<file path="src/rtl/riscv_pkg.sv">
// Shared RISC-V decode constants and 2-bit saturating counter helpers.
// Holds opcode/funct3 encodings for control-flow instructions, the counter
// state encodings, and a one-step saturating counter update function.
package riscv_pkg;

  localparam int unsigned INSTR_W = 32;
  localparam int unsigned CTR_W   = 2;

  // Control-flow opcodes
  localparam logic [6:0] OPC_BRANCH = 7'b1100011;
  localparam logic [6:0] OPC_JAL    = 7'b1101111;
  localparam logic [6:0] OPC_JALR   = 7'b1100111;

  // Conditional branch funct3 encodings
  localparam logic [2:0] F3_BEQ  = 3'b000;
  localparam logic [2:0] F3_BNE  = 3'b001;
  localparam logic [2:0] F3_BLT  = 3'b100;
  localparam logic [2:0] F3_BGE  = 3'b101;
  localparam logic [2:0] F3_BLTU = 3'b110;
  localparam logic [2:0] F3_BGEU = 3'b111;

  // 2-bit predictor counter states
  typedef enum logic [CTR_W-1:0] {
    SNT = 2'b00,
    WNT = 2'b01,
    WT  = 2'b10,
    ST  = 2'b11
  } ctr_e;

  // One saturating step toward taken (+1) or not-taken (-1).
  function automatic logic [CTR_W-1:0] ctr_step(input logic [CTR_W-1:0] ctr,
                                                 input logic             taken);
    logic [CTR_W-1:0] nxt;
    nxt = ctr;
    if (taken) begin
      if (ctr != CTR_W'(ST)) nxt = ctr + CTR_W'(1);
    end else begin
      if (ctr != CTR_W'(SNT)) nxt = ctr - CTR_W'(1);
    end
    return nxt;
  endfunction

endpackage

</file>
<file path="src/rtl/branch_cond.sv">
// Branch/jump condition evaluator (purely combinational).
// Ports:
//   instr  - instruction word (opcode and funct3 are decoded)
//   zero   - ALU equal flag
//   lt     - ALU signed less-than flag
//   ltu    - ALU unsigned less-than flag
//   boj    - control says the instruction is a branch or jump
//   taken  - resolved taken/PC-source select
module branch_cond
  import riscv_pkg::*;
(
  input  logic [INSTR_W-1:0] instr,
  input  logic               zero,
  input  logic               lt,
  input  logic               ltu,
  input  logic               boj,
  output logic               taken
);

  logic [6:0] opcode;
  logic [2:0] funct3;
  logic       unused_instr;

  assign opcode       = instr[6:0];
  assign funct3       = instr[14:12];
  assign unused_instr = ^{instr[31:15], instr[11:7]};

  // Resolve direction; reserved branch funct3 values resolve not-taken.
  always_comb begin
    taken = 1'b0;
    if (boj) begin
      case (opcode)
        OPC_BRANCH: begin
          case (funct3)
            F3_BEQ:  taken = zero;
            F3_BNE:  taken = ~zero;
            F3_BLT:  taken = lt;
            F3_BGE:  taken = ~lt;
            F3_BLTU: taken = ltu;
            F3_BGEU: taken = ~ltu;
            default: taken = 1'b0;
          endcase
        end
        OPC_JAL, OPC_JALR: taken = 1'b1;
        default:           taken = 1'b0;
      endcase
    end
  end

endmodule

</file>
<file path="src/rtl/branch_predict_unit.sv">
// Bimodal branch predictor with execute-stage resolution and redirect.
// Ports:
//   clk, rst_n        - clock, synchronous active-low reset
//   if_pc             - fetch PC for lookup
//   if_pred_taken     - combinational prediction (counter MSB) for if_pc
//   ex_valid, ex_pc   - execute-stage valid and PC
//   ex_instr, ex_boj  - execute-stage instruction and branch/jump control
//   ex_zero/lt/ltu    - ALU flags
//   ex_pred_taken     - prediction carried with the execute instruction
//   ex_taken          - combinational resolved PC-source select
//   flush             - registered one-cycle redirect pulse
//   stat_branches     - saturating count of resolved conditional branches
//   stat_mispredicts  - saturating count of mispredicted branches
module branch_predict_unit
  import riscv_pkg::*;
#(
  parameter int unsigned XLEN       = 32,
  parameter int unsigned BHT_DEPTH  = 64,
  parameter logic [1:0]  INIT_STATE = 2'b01
) (
  input  logic               clk,
  input  logic               rst_n,
  input  logic [XLEN-1:0]    if_pc,
  output logic               if_pred_taken,
  input  logic               ex_valid,
  input  logic [XLEN-1:0]    ex_pc,
  input  logic [INSTR_W-1:0] ex_instr,
  input  logic               ex_boj,
  input  logic               ex_zero,
  input  logic               ex_lt,
  input  logic               ex_ltu,
  input  logic               ex_pred_taken,
  output logic               ex_taken,
  output logic               flush,
  output logic [31:0]        stat_branches,
  output logic [31:0]        stat_mispredicts
);

  localparam int unsigned IDX_W  = $clog2(BHT_DEPTH);
  localparam int unsigned STAT_W = 32;

  logic [CTR_W-1:0] bht [BHT_DEPTH];

  logic [IDX_W-1:0] if_idx;
  logic [IDX_W-1:0] ex_idx;
  logic             cond_taken;
  logic             is_branch;
  logic             is_jump;
  logic             upd;
  logic             mispredict;
  logic             redirect;
  logic             unused_pc;

  // Word-aligned PCs: drop the two byte-offset bits when indexing.
  assign if_idx    = if_pc[IDX_W+1:2];
  assign ex_idx    = ex_pc[IDX_W+1:2];
  assign unused_pc = ^{if_pc[XLEN-1:IDX_W+2], if_pc[1:0],
                       ex_pc[XLEN-1:IDX_W+2], ex_pc[1:0]};

  branch_cond u_cond (
    .instr (ex_instr),
    .zero  (ex_zero),
    .lt    (ex_lt),
    .ltu   (ex_ltu),
    .boj   (ex_boj),
    .taken (cond_taken)
  );

  assign is_branch = (ex_instr[6:0] == OPC_BRANCH);
  assign is_jump   = (ex_instr[6:0] == OPC_JAL) || (ex_instr[6:0] == OPC_JALR);

  // Lookup reads the registered table, so a same-cycle update is not visible.
  assign if_pred_taken = bht[if_idx][1];
  assign ex_taken      = ex_valid & cond_taken;

  assign upd        = ex_valid & ex_boj & is_branch;
  assign mispredict = upd & (ex_taken != ex_pred_taken);
  assign redirect   = (ex_valid & ex_boj & is_jump) | mispredict;

  // Prediction table; reset overrides any update presented in the same cycle.
  always_ff @(posedge clk) begin
    if (!rst_n) begin
      for (int unsigned i = 0; i < BHT_DEPTH; i++) begin
        bht[i] <= INIT_STATE;
      end
    end else if (upd) begin
      bht[ex_idx] <= ctr_step(bht[ex_idx], ex_taken);
    end
  end

  // Redirect pulse and saturating performance counters.
  always_ff @(posedge clk) begin
    if (!rst_n) begin
      flush            <= 1'b0;
      stat_branches    <= '0;
      stat_mispredicts <= '0;
    end else begin
      flush <= redirect;
      if (upd && (stat_branches != '1)) begin
        stat_branches <= stat_branches + STAT_W'(1);
      end
      if (mispredict && (stat_mispredicts != '1)) begin
        stat_mispredicts <= stat_mispredicts + STAT_W'(1);
      end
    end
  end

endmodule

</file>
<file path="config.mk">
export PLATFORM = asap7
export DESIGN_NAME = branch_predict_unit
export DESIGN_NICKNAME = d
export VERILOG_FILES = /design/src/rtl/riscv_pkg.sv /design/src/rtl/branch_cond.sv /design/src/rtl/branch_predict_unit.sv
export SDC_FILE = /design/constraint.sdc
export NUM_CORES = 1
export LEC_CHECK = 0
export BUFFER_PORTS_ARGS = -buffer_cell BUFx2_ASAP7_75t_R
export CAP_MARGIN = 10
export CELL_PAD_IN_SITES_DETAIL_PLACEMENT = 1
export CELL_PAD_IN_SITES_GLOBAL_PLACEMENT = 1
export CORE_ASPECT_RATIO = 0.5
export CORE_MARGIN = 2.5
export CORE_UTILIZATION = 49
export CORNER = TC
export DETAILED_ROUTE_END_ITERATION = 10
export PLACE_DENSITY = 0.93
export SLEW_MARGIN = 20
export SYNTH_ARGS = -nofsm -noshare
export SYNTH_HDL_FRONTEND = slang
export SYNTH_SLANG_ARGS = --single-unit
</file>
<file path="constraint.sdc">
# times in ps, capacitances in fF
create_clock -name clk -period 570 [get_ports clk]
set_input_delay 28.5 -clock clk [delete_from_list [all_inputs] [get_ports clk]]
set_output_delay 28.5 -clock clk [all_outputs]
set_load 5 [all_outputs]
</file>
==> results_dict.tcl, run 1 <==
set metrics [dict create \
    finalCritPeriodShare 0.832 \
    synth_cell_type_count 37 \
    switching_power_w 0.000223 \
    diodes 0 \
    tightest_slew_ps 231 \
    intPower_w 0.000674 \
    cts_tree "built" \
    synth.avg_cell_area_um2 0.115 \
    path_cells "BUFx2 > INVx1 > OR3x1 > OA21x2 > AND4x1 > OR3x1 > OR5x1 > MAJx2 > BUFx6f > OA21x2" \
    ctsResizeCount 0 \
    grt_overflow 0 \
    slew_headroom 0.278 \
    clockPowerShare 0.469 \
    switching_share 0.249 \
    ir_worst_vdd_v 0.00277 \
    clkSinkCount 193 \
    syn_nets 1490 \
    drive_gt1_frac 0.265 \
    finalHoldViolations 0 \
    path_clk_slew_ps 16 \
    setup_tns_ps 0 \
    die_width_um 30.5 \
    ys_seq_elements 193 \
    gp_congestion 0.599 \
    wl_per_cell_um 2.71 \
    r2r_start "stat_mispredicts[2]" \
    min_period_ps 474 \
    report.final.slew_viol_count 0 \
    ys_warn_count 1 \
    whs_path_depth 4 \
    cp_num_cells 10 \
    rrSetupSlack_ps 99 \
    grt_pass1_wl_mm 6.48 \
    power_frac_seq 0.449 \
    insertion_delay_ps 82 \
    initial_core_util 0.504 \
    ctsLongestPathBuffers 2 \
    grt_pass1_vias 12171 \
    synthToLayoutAreaGrowth_pct 8.54 \
    setup_viol 0 \
    postCtsSetupBuffers 0 \
    slowest_stage "OR3x1" \
    crit_fanout 62 \
    die_y_um 17.7 \
    synth_common_cells "INVx1, DFFHQNx1, AND3x1" \
    root_buffer "BUFx8" \
    drt_iter0_drc 304 \
    synth_area_leaders "DFFHQNx1, AND3x1, INVx1" \
    timing.hold.ws_ps 4.03 \
    rsz0062_at_grt "false" \
    p_per_area_nw_per_um2 5200 \
    total_leakage_power_nw 171 \
    timing_worst_setup_path_type "input port to flip-flop" \
    critPathLaunch "ex_pc[2]" \
    worst-path-buf-inv 3 \
    reg2reg_to "stat_mispredicts[14]" \
    skew_ps 7.18 \
    std_cell_rows 46 \
    dieArea_um2 540 \
    ys_seq_area_frac 0.354 \
    holdBufCountCts 3 \
    gr-usage-all-layers 0.0928 \
    crit_arrival_ps 542 \
    crit_family "simple AND/OR/NAND/NOR gates" \
    min_path_type "input port to flip-flop" \
    endpoint "bht[45][0]" \
    synth.most_common_cell "INVx1" \
    max_stage_delay_ps 81 \
    postSynth.asyncResetShare 0 \
    io_buffers 96 \
    via_per_inst 8.03 \
    ios 171 \
    fillCellCount 2290 \
    start_kind "input port" \
    nets 1551 \
    grt_max_degree 63 \
    cap_violations 0 \
    core-area_um2 315 \
    synthCells 1386 \
    r2r_cells 8 \
    cp.required_ps 638 \
    dp_hpwl_mm 2.98 \
    drt_pass1_iterations 5 \
    multi_input_area_um2 84.1 \
    cts-buffers-inserted 17 \
    fmax_ghz 2.11 \
    wl_mm 4.27 \
    synth_top_area_share 0.354 \
    drc_errors 0 \
    vias 12646 \
    htree_levels 4 \
    synth_area_um2 159 \
    regArea_um2 56.3 \
    drtAntennaViolNets 0 \
    synth_top_area_cell "DFFHQNx1" \
    worstSetupEndpointType "flip-flop" \
    comb_power_share 0.082 \
    ys.flop_type "DFFHQNx1" \
    status "completed" \
]
state kept, by name, summed over array words and instances (netlist names):
signal and count:
stat_mispredicts 32, stat_branches 32, bht 128, flush 1
cell usage in the layout, fill, tap and decap left out, types with 2 or more instances in the layout:
master,n
OA21x2,79
AND2x2,49
DFFHQNx1,193
INVx6,2
NOR3x1,5
BUFx10,2
OR2x2,15
INVx2,2
AND4x1,12
AO32x1,11
NAND2x1,117
BUFx16f,16
MAJx2,2
AND5x1,6
OA222x2,2
BUFx6f,5
XOR2x2,2
AO21x1,91
OR5x1,15
INVx1,270
OA211x2,53
AOI21x1,9
NOR2x1,26
AO221x1,4
OAI22x1,11
OR3x1,109
OA31x2,3
NAND3x1,7
OAI21x1,16
BUFx3,14
AND3x1,137
OR4x1,30
BUFx2,101
INVx5,2
AOI211x1,4
XNOR2x2,27
area by class of cell:
class                           count  area share
Clock buffer                       24      0.0376
Clock inverter                      7     0.00685
Inverter                          272      0.0692
Multi-Input combinational cell    846       0.488
Sequential cell                   193       0.326
Tap cell                          116      0.0196
Timing Repair Buffer              117      0.0528
worst register-to-register path: cells and delay by family, from the launching register on:
kind | cells | stage delay, ps
XOR/XNOR | 1 | 39
AND/OR/NAND/NOR | 7 | 359
flip-flops | 1 | 65
logic make-up after synthesis:
kind of cell,share of synthesized area
AND/OR/NAND/NOR,0.306
buffers and inverters,0.116
adder cells (fa/ha/maj),0.00165
AO/OA/AOI/OAI,0.193
XOR/XNOR,0.0293
flip-flops,0.354
how the worst min path moves through the flow:
stage                       end          start  slack, ps
after floorplan           flush    ex_instr[2]         43
after global placement    flush    ex_instr[2]         65
after detailed placement  flush    ex_instr[2]         67
after CTS                 flush  ex_pred_taken          2
after global routing      flush  ex_pred_taken          2
final                     flush  ex_pred_taken          4
power groups by stage:
stage / logic (W) / clock network, W / registers [W]
after floorplan: 0.0000607 / 0 / 0.000415
after global placement: 0.0000713 / 0 / 0.000415
after detailed placement: 0.0000716 / 0 / 0.000415
after CTS: 0.0000722 / 0.000422 / 0.000403
after global routing: 0.0000757 / 0.000435 / 0.000401
final: 0.0000737 / 0.000421 / 0.000402
per-layer routing:
metal | up-vias | wire length, um | track usage
M1 | 4746 | - | -
M2 | 6865 | 1450 | 0.193
M3 | 873 | 2160 | 0.197
M4 | 160 | 501 | 0.0311
M5 | 2 | 157 | 0.0266
M6 | 0 | 0 | 0
M7 | - | 0 | 0
through the flow:
stage          instances  total power (W)  instance area [um^2]   util  setup slack (ps)
3_3_place_gp        1541         0.000486                   165  0.522              55.9
4_1_cts             1575         0.000897                   172  0.547               103
6_report            1575         0.000897                   172  0.547              95.8
2_1_floorplan       1386         0.000475                   159      -               198
5_1_grt             1575         0.000912                   172  0.547              85.6
3_5_place_dp        1541         0.000486                   165  0.522              49.5
No activity file was read; power rests on OpenSTA's default activity.
==> run 2, diff against run 1 <==
- ABC_AREA: default -> 1
- CORE_UTILIZATION: 49 -> 42
- PLACE_DENSITY: 0.93 -> 0.84
- clock period: 570 -> 410 ps (I/O delays scaled with it)
==> results_dict.tcl, run 2 <==
set metrics [dict create \
    status "completed" \
    clkSinkCount 193 \
    m4_length_um 311 \
    cts-buffers-inserted 17 \
    crit_fanout 26 \
    ys_seq_elements 193 \
    synth_area_um2 190 \
    initial_core_util 0.427 \
    drt_iter0_drc 180 \
    diodes 0 \
    most-common-layout-cells "NOR2x1, DFFHQNx1, INVx1" \
    vias 13993 \
    slew_headroom 0.302 \
    dpl_worst_slack_ps 47.1 \
    path_clk_slew_ps 16 \
    synth_comb_area_leader "simple AND/OR/NAND/NOR gates" \
    switching_power_w 0.000345 \
    finalPower_w 0.00127 \
    dp_cells 1777 \
    power_frac_seq 0.438 \
    tightest_slew_ps 223 \
    skew_ps 9.88 \
    min_path_type "input port to flip-flop" \
    gp_congestion 0.550 \
    core-area_um2 446 \
    worstSetupEndpointType "flip-flop" \
    synthToLayoutAreaGrowth_pct 6.24 \
    drc_errors 0 \
    setup_tns_ps 0 \
    largest_reg_flops 128 \
    path_cells "NOR2x2 > AND4x1 > NAND2x2 > OR3x1 > NOR2x1 > NOR2x2 > NAND2x1 > AOI21x1" \
    io_buffers 96 \
    cts_tree "built" \
    min_period_ps 359 \
    finalHoldViolations 0 \
    ys_seq_area_frac 0.296 \
    switching_share 0.272 \
    htree_levels 4 \
    postSynth.asyncResetShare 0 \
    crit_arrival_ps 425 \
    worst_slack_ps 51.0 \
    rsz0062_at_grt "false" \
    std_cell_rows 55 \
    wl_per_cell_um 2.54 \
    final_common_cell "NOR2x1" \
    insertion_delay_ps 85 \
    gr-usage-all-layers 0.0781 \
    start_kind "flip-flop" \
    grt_pass1_wl_mm 7.12 \
    stdcell_area_um2 202 \
    grt_overflow 0 \
    dr_wl_m3_mm 2.45 \
    fillCellCount 3011 \
    layout.cells.non_filler 1813 \
    via_per_inst 7.72 \
    ys_warn_count 1 \
    synth_compound_area_frac 0.256 \
    largestRegisters "bht (128), stat_branches (32), stat_mispredicts (32)" \
    nets 1766 \
    synth_common_cells "NOR2x1, DFFHQNx1, INVx1" \
    grt_pass1_vias 13430 \
    ys.flop_type "DFFHQNx1" \
    drive_gt1_frac 0.162 \
    ctsLongestPathBuffers 2 \
    drt_pass1_iterations 4 \
    dieArea_um2 704 \
    report.final.slew_viol_count 0 \
    top_layer "M5" \
    synth.most_common_cell "NOR2x1" \
    finalCritPeriodShare 0.876 \
    synth_cell_type_count 38 \
    synth_top_area_share 0.296 \
    slowest_stage "DFFHQNx1" \
    comb_power_share 0.093 \
    synth_area_leaders "DFFHQNx1, AOI21x1, OAI21x1" \
    wl_mm 4.60 \
    cp.required_ps 476 \
    synthAdderAreaFrac 0 \
    ios 171 \
    drtAntennaViolNets 0 \
    clockPowerShare 0.469 \
    synthCells 1609 \
    largest-register "bht" \
    cpMostUsedCell "NOR2x2" \
    synth.avg_cell_area_um2 0.118 \
    total_leakage_power_nw 186 \
    postCtsSetupBuffers 0 \
    synth_top_area_cell "DFFHQNx1" \
    syn_nets 1713 \
    timing_worst_setup_path_type "flip-flop to flip-flop" \
    synthXorXnorAreaFrac 0.0279 \
    die_y_um 20.1 \
    max_stage_delay_ps 66 \
    placed_area_um2 194 \
    setup_viol 0 \
    regArea_um2 56.3 \
    cap_violations 0 \
    multi_input_area_um2 113 \
    die_width_um 35.1 \
    synthSimpleGateAreaFrac 0.312 \
    fmax_ghz 2.79 \
    grt_max_degree 109 \
    root_buffer "BUFx8" \
    p_per_area_nw_per_um2 6290 \
    dp_hpwl_mm 3.10 \
    ir_worst_vdd_v 0.00365 \
    intPower_w 0.000926 \
    wirelength_m2_mm 1.73 \
]
## run 2: final timing paths
kind | cells after the start | startpoint | end | slack, ps
worst max-delay path | 8 | stat_mispredicts[0] | stat_mispredicts[23] | 51
worst min-delay path | 5 | ex_pred_taken | flush | 18
worst max register to register | 8 | stat_mispredicts[0] | stat_mispredicts[23] | 51
worst min register to register | 1 | stat_branches[31] | stat_branches[31] | 65
## run 2: stage by stage
stage / hold WS, ps / utilization
CTS: 14.9 / 0.454
detailed placement: 64.8 / 0.435
finish: 18.0 / 0.454
global placement: 62.9 / 0.435
floorplan: 54.2 / -
global route: 19.0 / 0.454
## run 2: area by class of cell
class | instances | area share
Multi-Input combinational cell | 1116 | 0.561
Clock inverter | 13 | 0.0110
Inverter | 199 | 0.0445
Sequential cell | 193 | 0.278
Tap cell | 138 | 0.0199
Timing Repair Buffer | 135 | 0.0559
Clock buffer | 19 | 0.0294
## run 2: power by group through the flow
stage	Sequential [W]	Combinational [W]	Clock, W
finish	0.000558	0.000118	0.000596
global route	0.000557	0.000122	0.000614
CTS	0.000559	0.000117	0.000598
detailed placement	0.000577	0.000117	0
global placement	0.000577	0.000116	0
floorplan	0.000577	0.000100	0
## run 2: timing repair
action / in CTS / in global routing
hold endpoints to repair: 1 / 0
gates resized for setup: 0 / 0
hold buffers: 4 / 0
## run 2: critical path, delay by kind of cell, from the launching register on
| family | cells | cell delay, ps |
|---|---|---|
| simple gates | 7 | 251 |
| flops | 1 | 66 |
| compound gates | 1 | 13 |
## run 2: logic make-up after synthesis
| logic type | count (synthesis) |
|---|---|
| simple gates | 650 |
| compound gates | 433 |
| buf+inv | 300 |
| flops | 193 |
| xor+xnor | 33 |
## run 2: per-layer routing
metal | vias to the layer above | GRT usage
M5 | 0 | 0.0159
M4 | 104 | 0.0138
M3 | 650 | 0.175
M6 | 0 | 0
M2 | 7862 | 0.169
M7 | - | 0
M1 | 5377 | -
==> run 3, diff against run 2 <==
- CORE_MARGIN: 2.5 -> 1
- CORE_UTILIZATION: 42 -> 43
- CTS_BUF_LIST: default -> BUFx4_ASAP7_75t_R
- CTS_CLUSTER_DIAMETER: default -> 30
- PLACE_DENSITY: 0.84 -> 0.85
==> results_dict.tcl, run 3 (same netlist as run 2, synthesis figures left out) <==
set metrics [dict create \
    status "completed" \
    nets 1759 \
    hp-start "ex_valid" \
    drt_pass1_iterations 3 \
    worst_slack_ps 50.1 \
    cpMostUsedCell "NOR2x1" \
    min_period_ps 360 \
    total_leakage_power_nw 178 \
    ctsResizeCount 0 \
    start_kind "flip-flop" \
    wl_mm 4.36 \
    drive_gt1_frac 0.158 \
    die_y_um 16.9 \
    max_stage_delay_ps 70 \
    rrSetupSlack_ps 50 \
    ios 171 \
    vias 13873 \
    m4_length_um 352 \
    tightest_slew_ps 189 \
    min_to "flush" \
    grt_pass1_vias 13487 \
    gr-usage-all-layers 0.0994 \
    cp.required_ps 477 \
    power_frac_seq 0.571 \
    grt_pass1_wl_mm 6.83 \
    worst-path-buf-inv 1 \
    r2r_cells 10 \
    grt_overflow 0 \
    setup_tns_ps 0 \
    finalCritPeriodShare 0.878 \
    largest_reg_flops 128 \
    ctsLongestPathBuffers 2 \
    cts_tree "built" \
    die_width_um 31.8 \
    drtAntennaViolNets 0 \
    dp_hpwl_mm 2.89 \
    dr_wl_m3_mm 2.26 \
    largest-register "bht" \
    insertion_delay_ps 83 \
    crit_family "simple AND/OR/NAND/NOR gates" \
    dpl_worst_slack_ps 50.3 \
    largestRegisters "bht (128), stat_branches (32), stat_mispredicts (32)" \
    crit_fanout 8 \
    htree_levels 4 \
    finalHoldViolations 0 \
    reg2reg_to "stat_branches[4]" \
    min_path_type "input port to flip-flop" \
    fillCellCount 2972 \
    report.final.slew_viol_count 0 \
    io_buffers 96 \
    root_buffer "BUFx4" \
    p_per_area_nw_per_um2 4920 \
    setup_viol 0 \
    timing_worst_setup_path_type "flip-flop to flip-flop" \
    drc_errors 0 \
    cts-buffers-inserted 17 \
    regArea_um2 56.3 \
    slew_headroom 0.409 \
    whs_path_depth 5 \
    via_per_inst 7.69 \
    wirelength_m2_mm 1.64 \
    dieArea_um2 536 \
    cap_violations 0 \
    most-common-layout-cells "NOR2x1, DFFHQNx1, INVx1" \
    worstSetupEndpointType "flip-flop" \
    std_cell_rows 54 \
    final_common_cell "NOR2x1" \
    skew_ps 7.83 \
    slowest_stage "DFFHQNx1" \
    multi_input_area_um2 113 \
    intPower_w 0.000687 \
    path_cells "NOR2x1 > AND3x2 > AND3x4 > NAND3x2 > NOR2x1 > NAND2x1 > OAI21x1 > BUFx6f > OAI21x1 > NOR2x1" \
    switching_share 0.289 \
    r2r_start "stat_branches[0]" \
    drt_iter0_drc 327 \
    clockPowerShare 0.308 \
    wl_per_cell_um 2.41 \
    path_clk_slew_ps 30 \
    diodes 0 \
    clkSinkCount 193 \
    dp_cells 1770 \
    switching_power_w 0.000280 \
    comb_power_share 0.121 \
    gp_congestion 0.557 \
    crit_arrival_ps 426 \
    synthToLayoutAreaGrowth_pct 3.26 \
    initial_core_util 0.440 \
    rsz0062_at_grt "false" \
    core-area_um2 433 \
    grt_max_degree 109 \
    fmax_ghz 2.78 \
    layout.cells.non_filler 1804 \
    ir_worst_vdd_v 0.00237 \
]
[run 3: cell types whose count changed in the layout (fill, tap and decap cells not counted), sizes merged]
cell	change
BUF	-6
CKINVDC	-4
INV	+3
[run 3: power by group through the flow]
stage                     clock [W]  combinational [W]  sequential [W]
after CTS                  0.000303           0.000117        0.000552
after global placement            0           0.000115        0.000577
final                      0.000298           0.000117        0.000552
after detailed placement          0           0.000116        0.000577
after floorplan                   0           0.000100        0.000577
after global routing       0.000319           0.000122        0.000552
[run 3: worst max path at each step]
stage	startpoint	end	slack (ps)	cells after the start
after floorplan	stat_mispredicts[0]	stat_mispredicts[0]	83	11
after global placement	ex_pc[2]	bht[41][0]	50	14
after detailed placement	ex_pc[2]	bht[10][0]	50	14
after CTS	stat_branches[0]	stat_branches[4]	51	10
after global routing	stat_branches[0]	stat_branches[4]	39	10
final	stat_branches[0]	stat_branches[4]	50	10
[run 3: layer usage]
metal / share of wire / vias to the layer above / GRT usage
M4: 0.081 / 110 / 0.0206
M5: 0.024 / 0 / 0.0189
M6: 0 / 0 / 0
M3: 0.52 / 651 / 0.220
M7: 0 / - / 0
M2: 0.38 / 7750 / 0.219
M1: - / 5362 / -
[run 3: worst reg2reg max path: stages (launching register included)]
cell      delay, ps
DFFHQNx1         70
NOR2x1           25
AND3x2           45
AND3x4           40
NAND3x2          20
NOR2x1           30
NAND2x1          15
OAI21x1          36
BUFx6f           35
OAI21x1          13
NOR2x1           16
[run 3: timing repair]
| action | 4_1_cts | 5_1_grt |
|---|---|---|
| hold buffers | 2 | 0 |
| setup buffers | 0 | 0 |
| hold endpoints to repair | 1 | 0 |
[run 3: final cells by class]
cell class,instances,share of cell area
clock inverter,12,0.00438
timing repair buffer,128,0.0558
clock buffer,20,0.0104
inverter,199,0.0458
multi-input combinational,1116,0.577
sequential,193,0.286
tap,136,0.0202
[run 3: metrics by stage]
step	utilization	cell area, um^2	hold WS [ps]	power [W]
finish	0.454	197	13.8	0.000967
global route	0.454	197	7.83	0.000992
CTS	0.454	197	9.86	0.000972
detailed placement	0.447	194	62.4	0.000693
global placement	0.447	194	62.8	0.000692
floorplan	-	190	54.2	0.000677
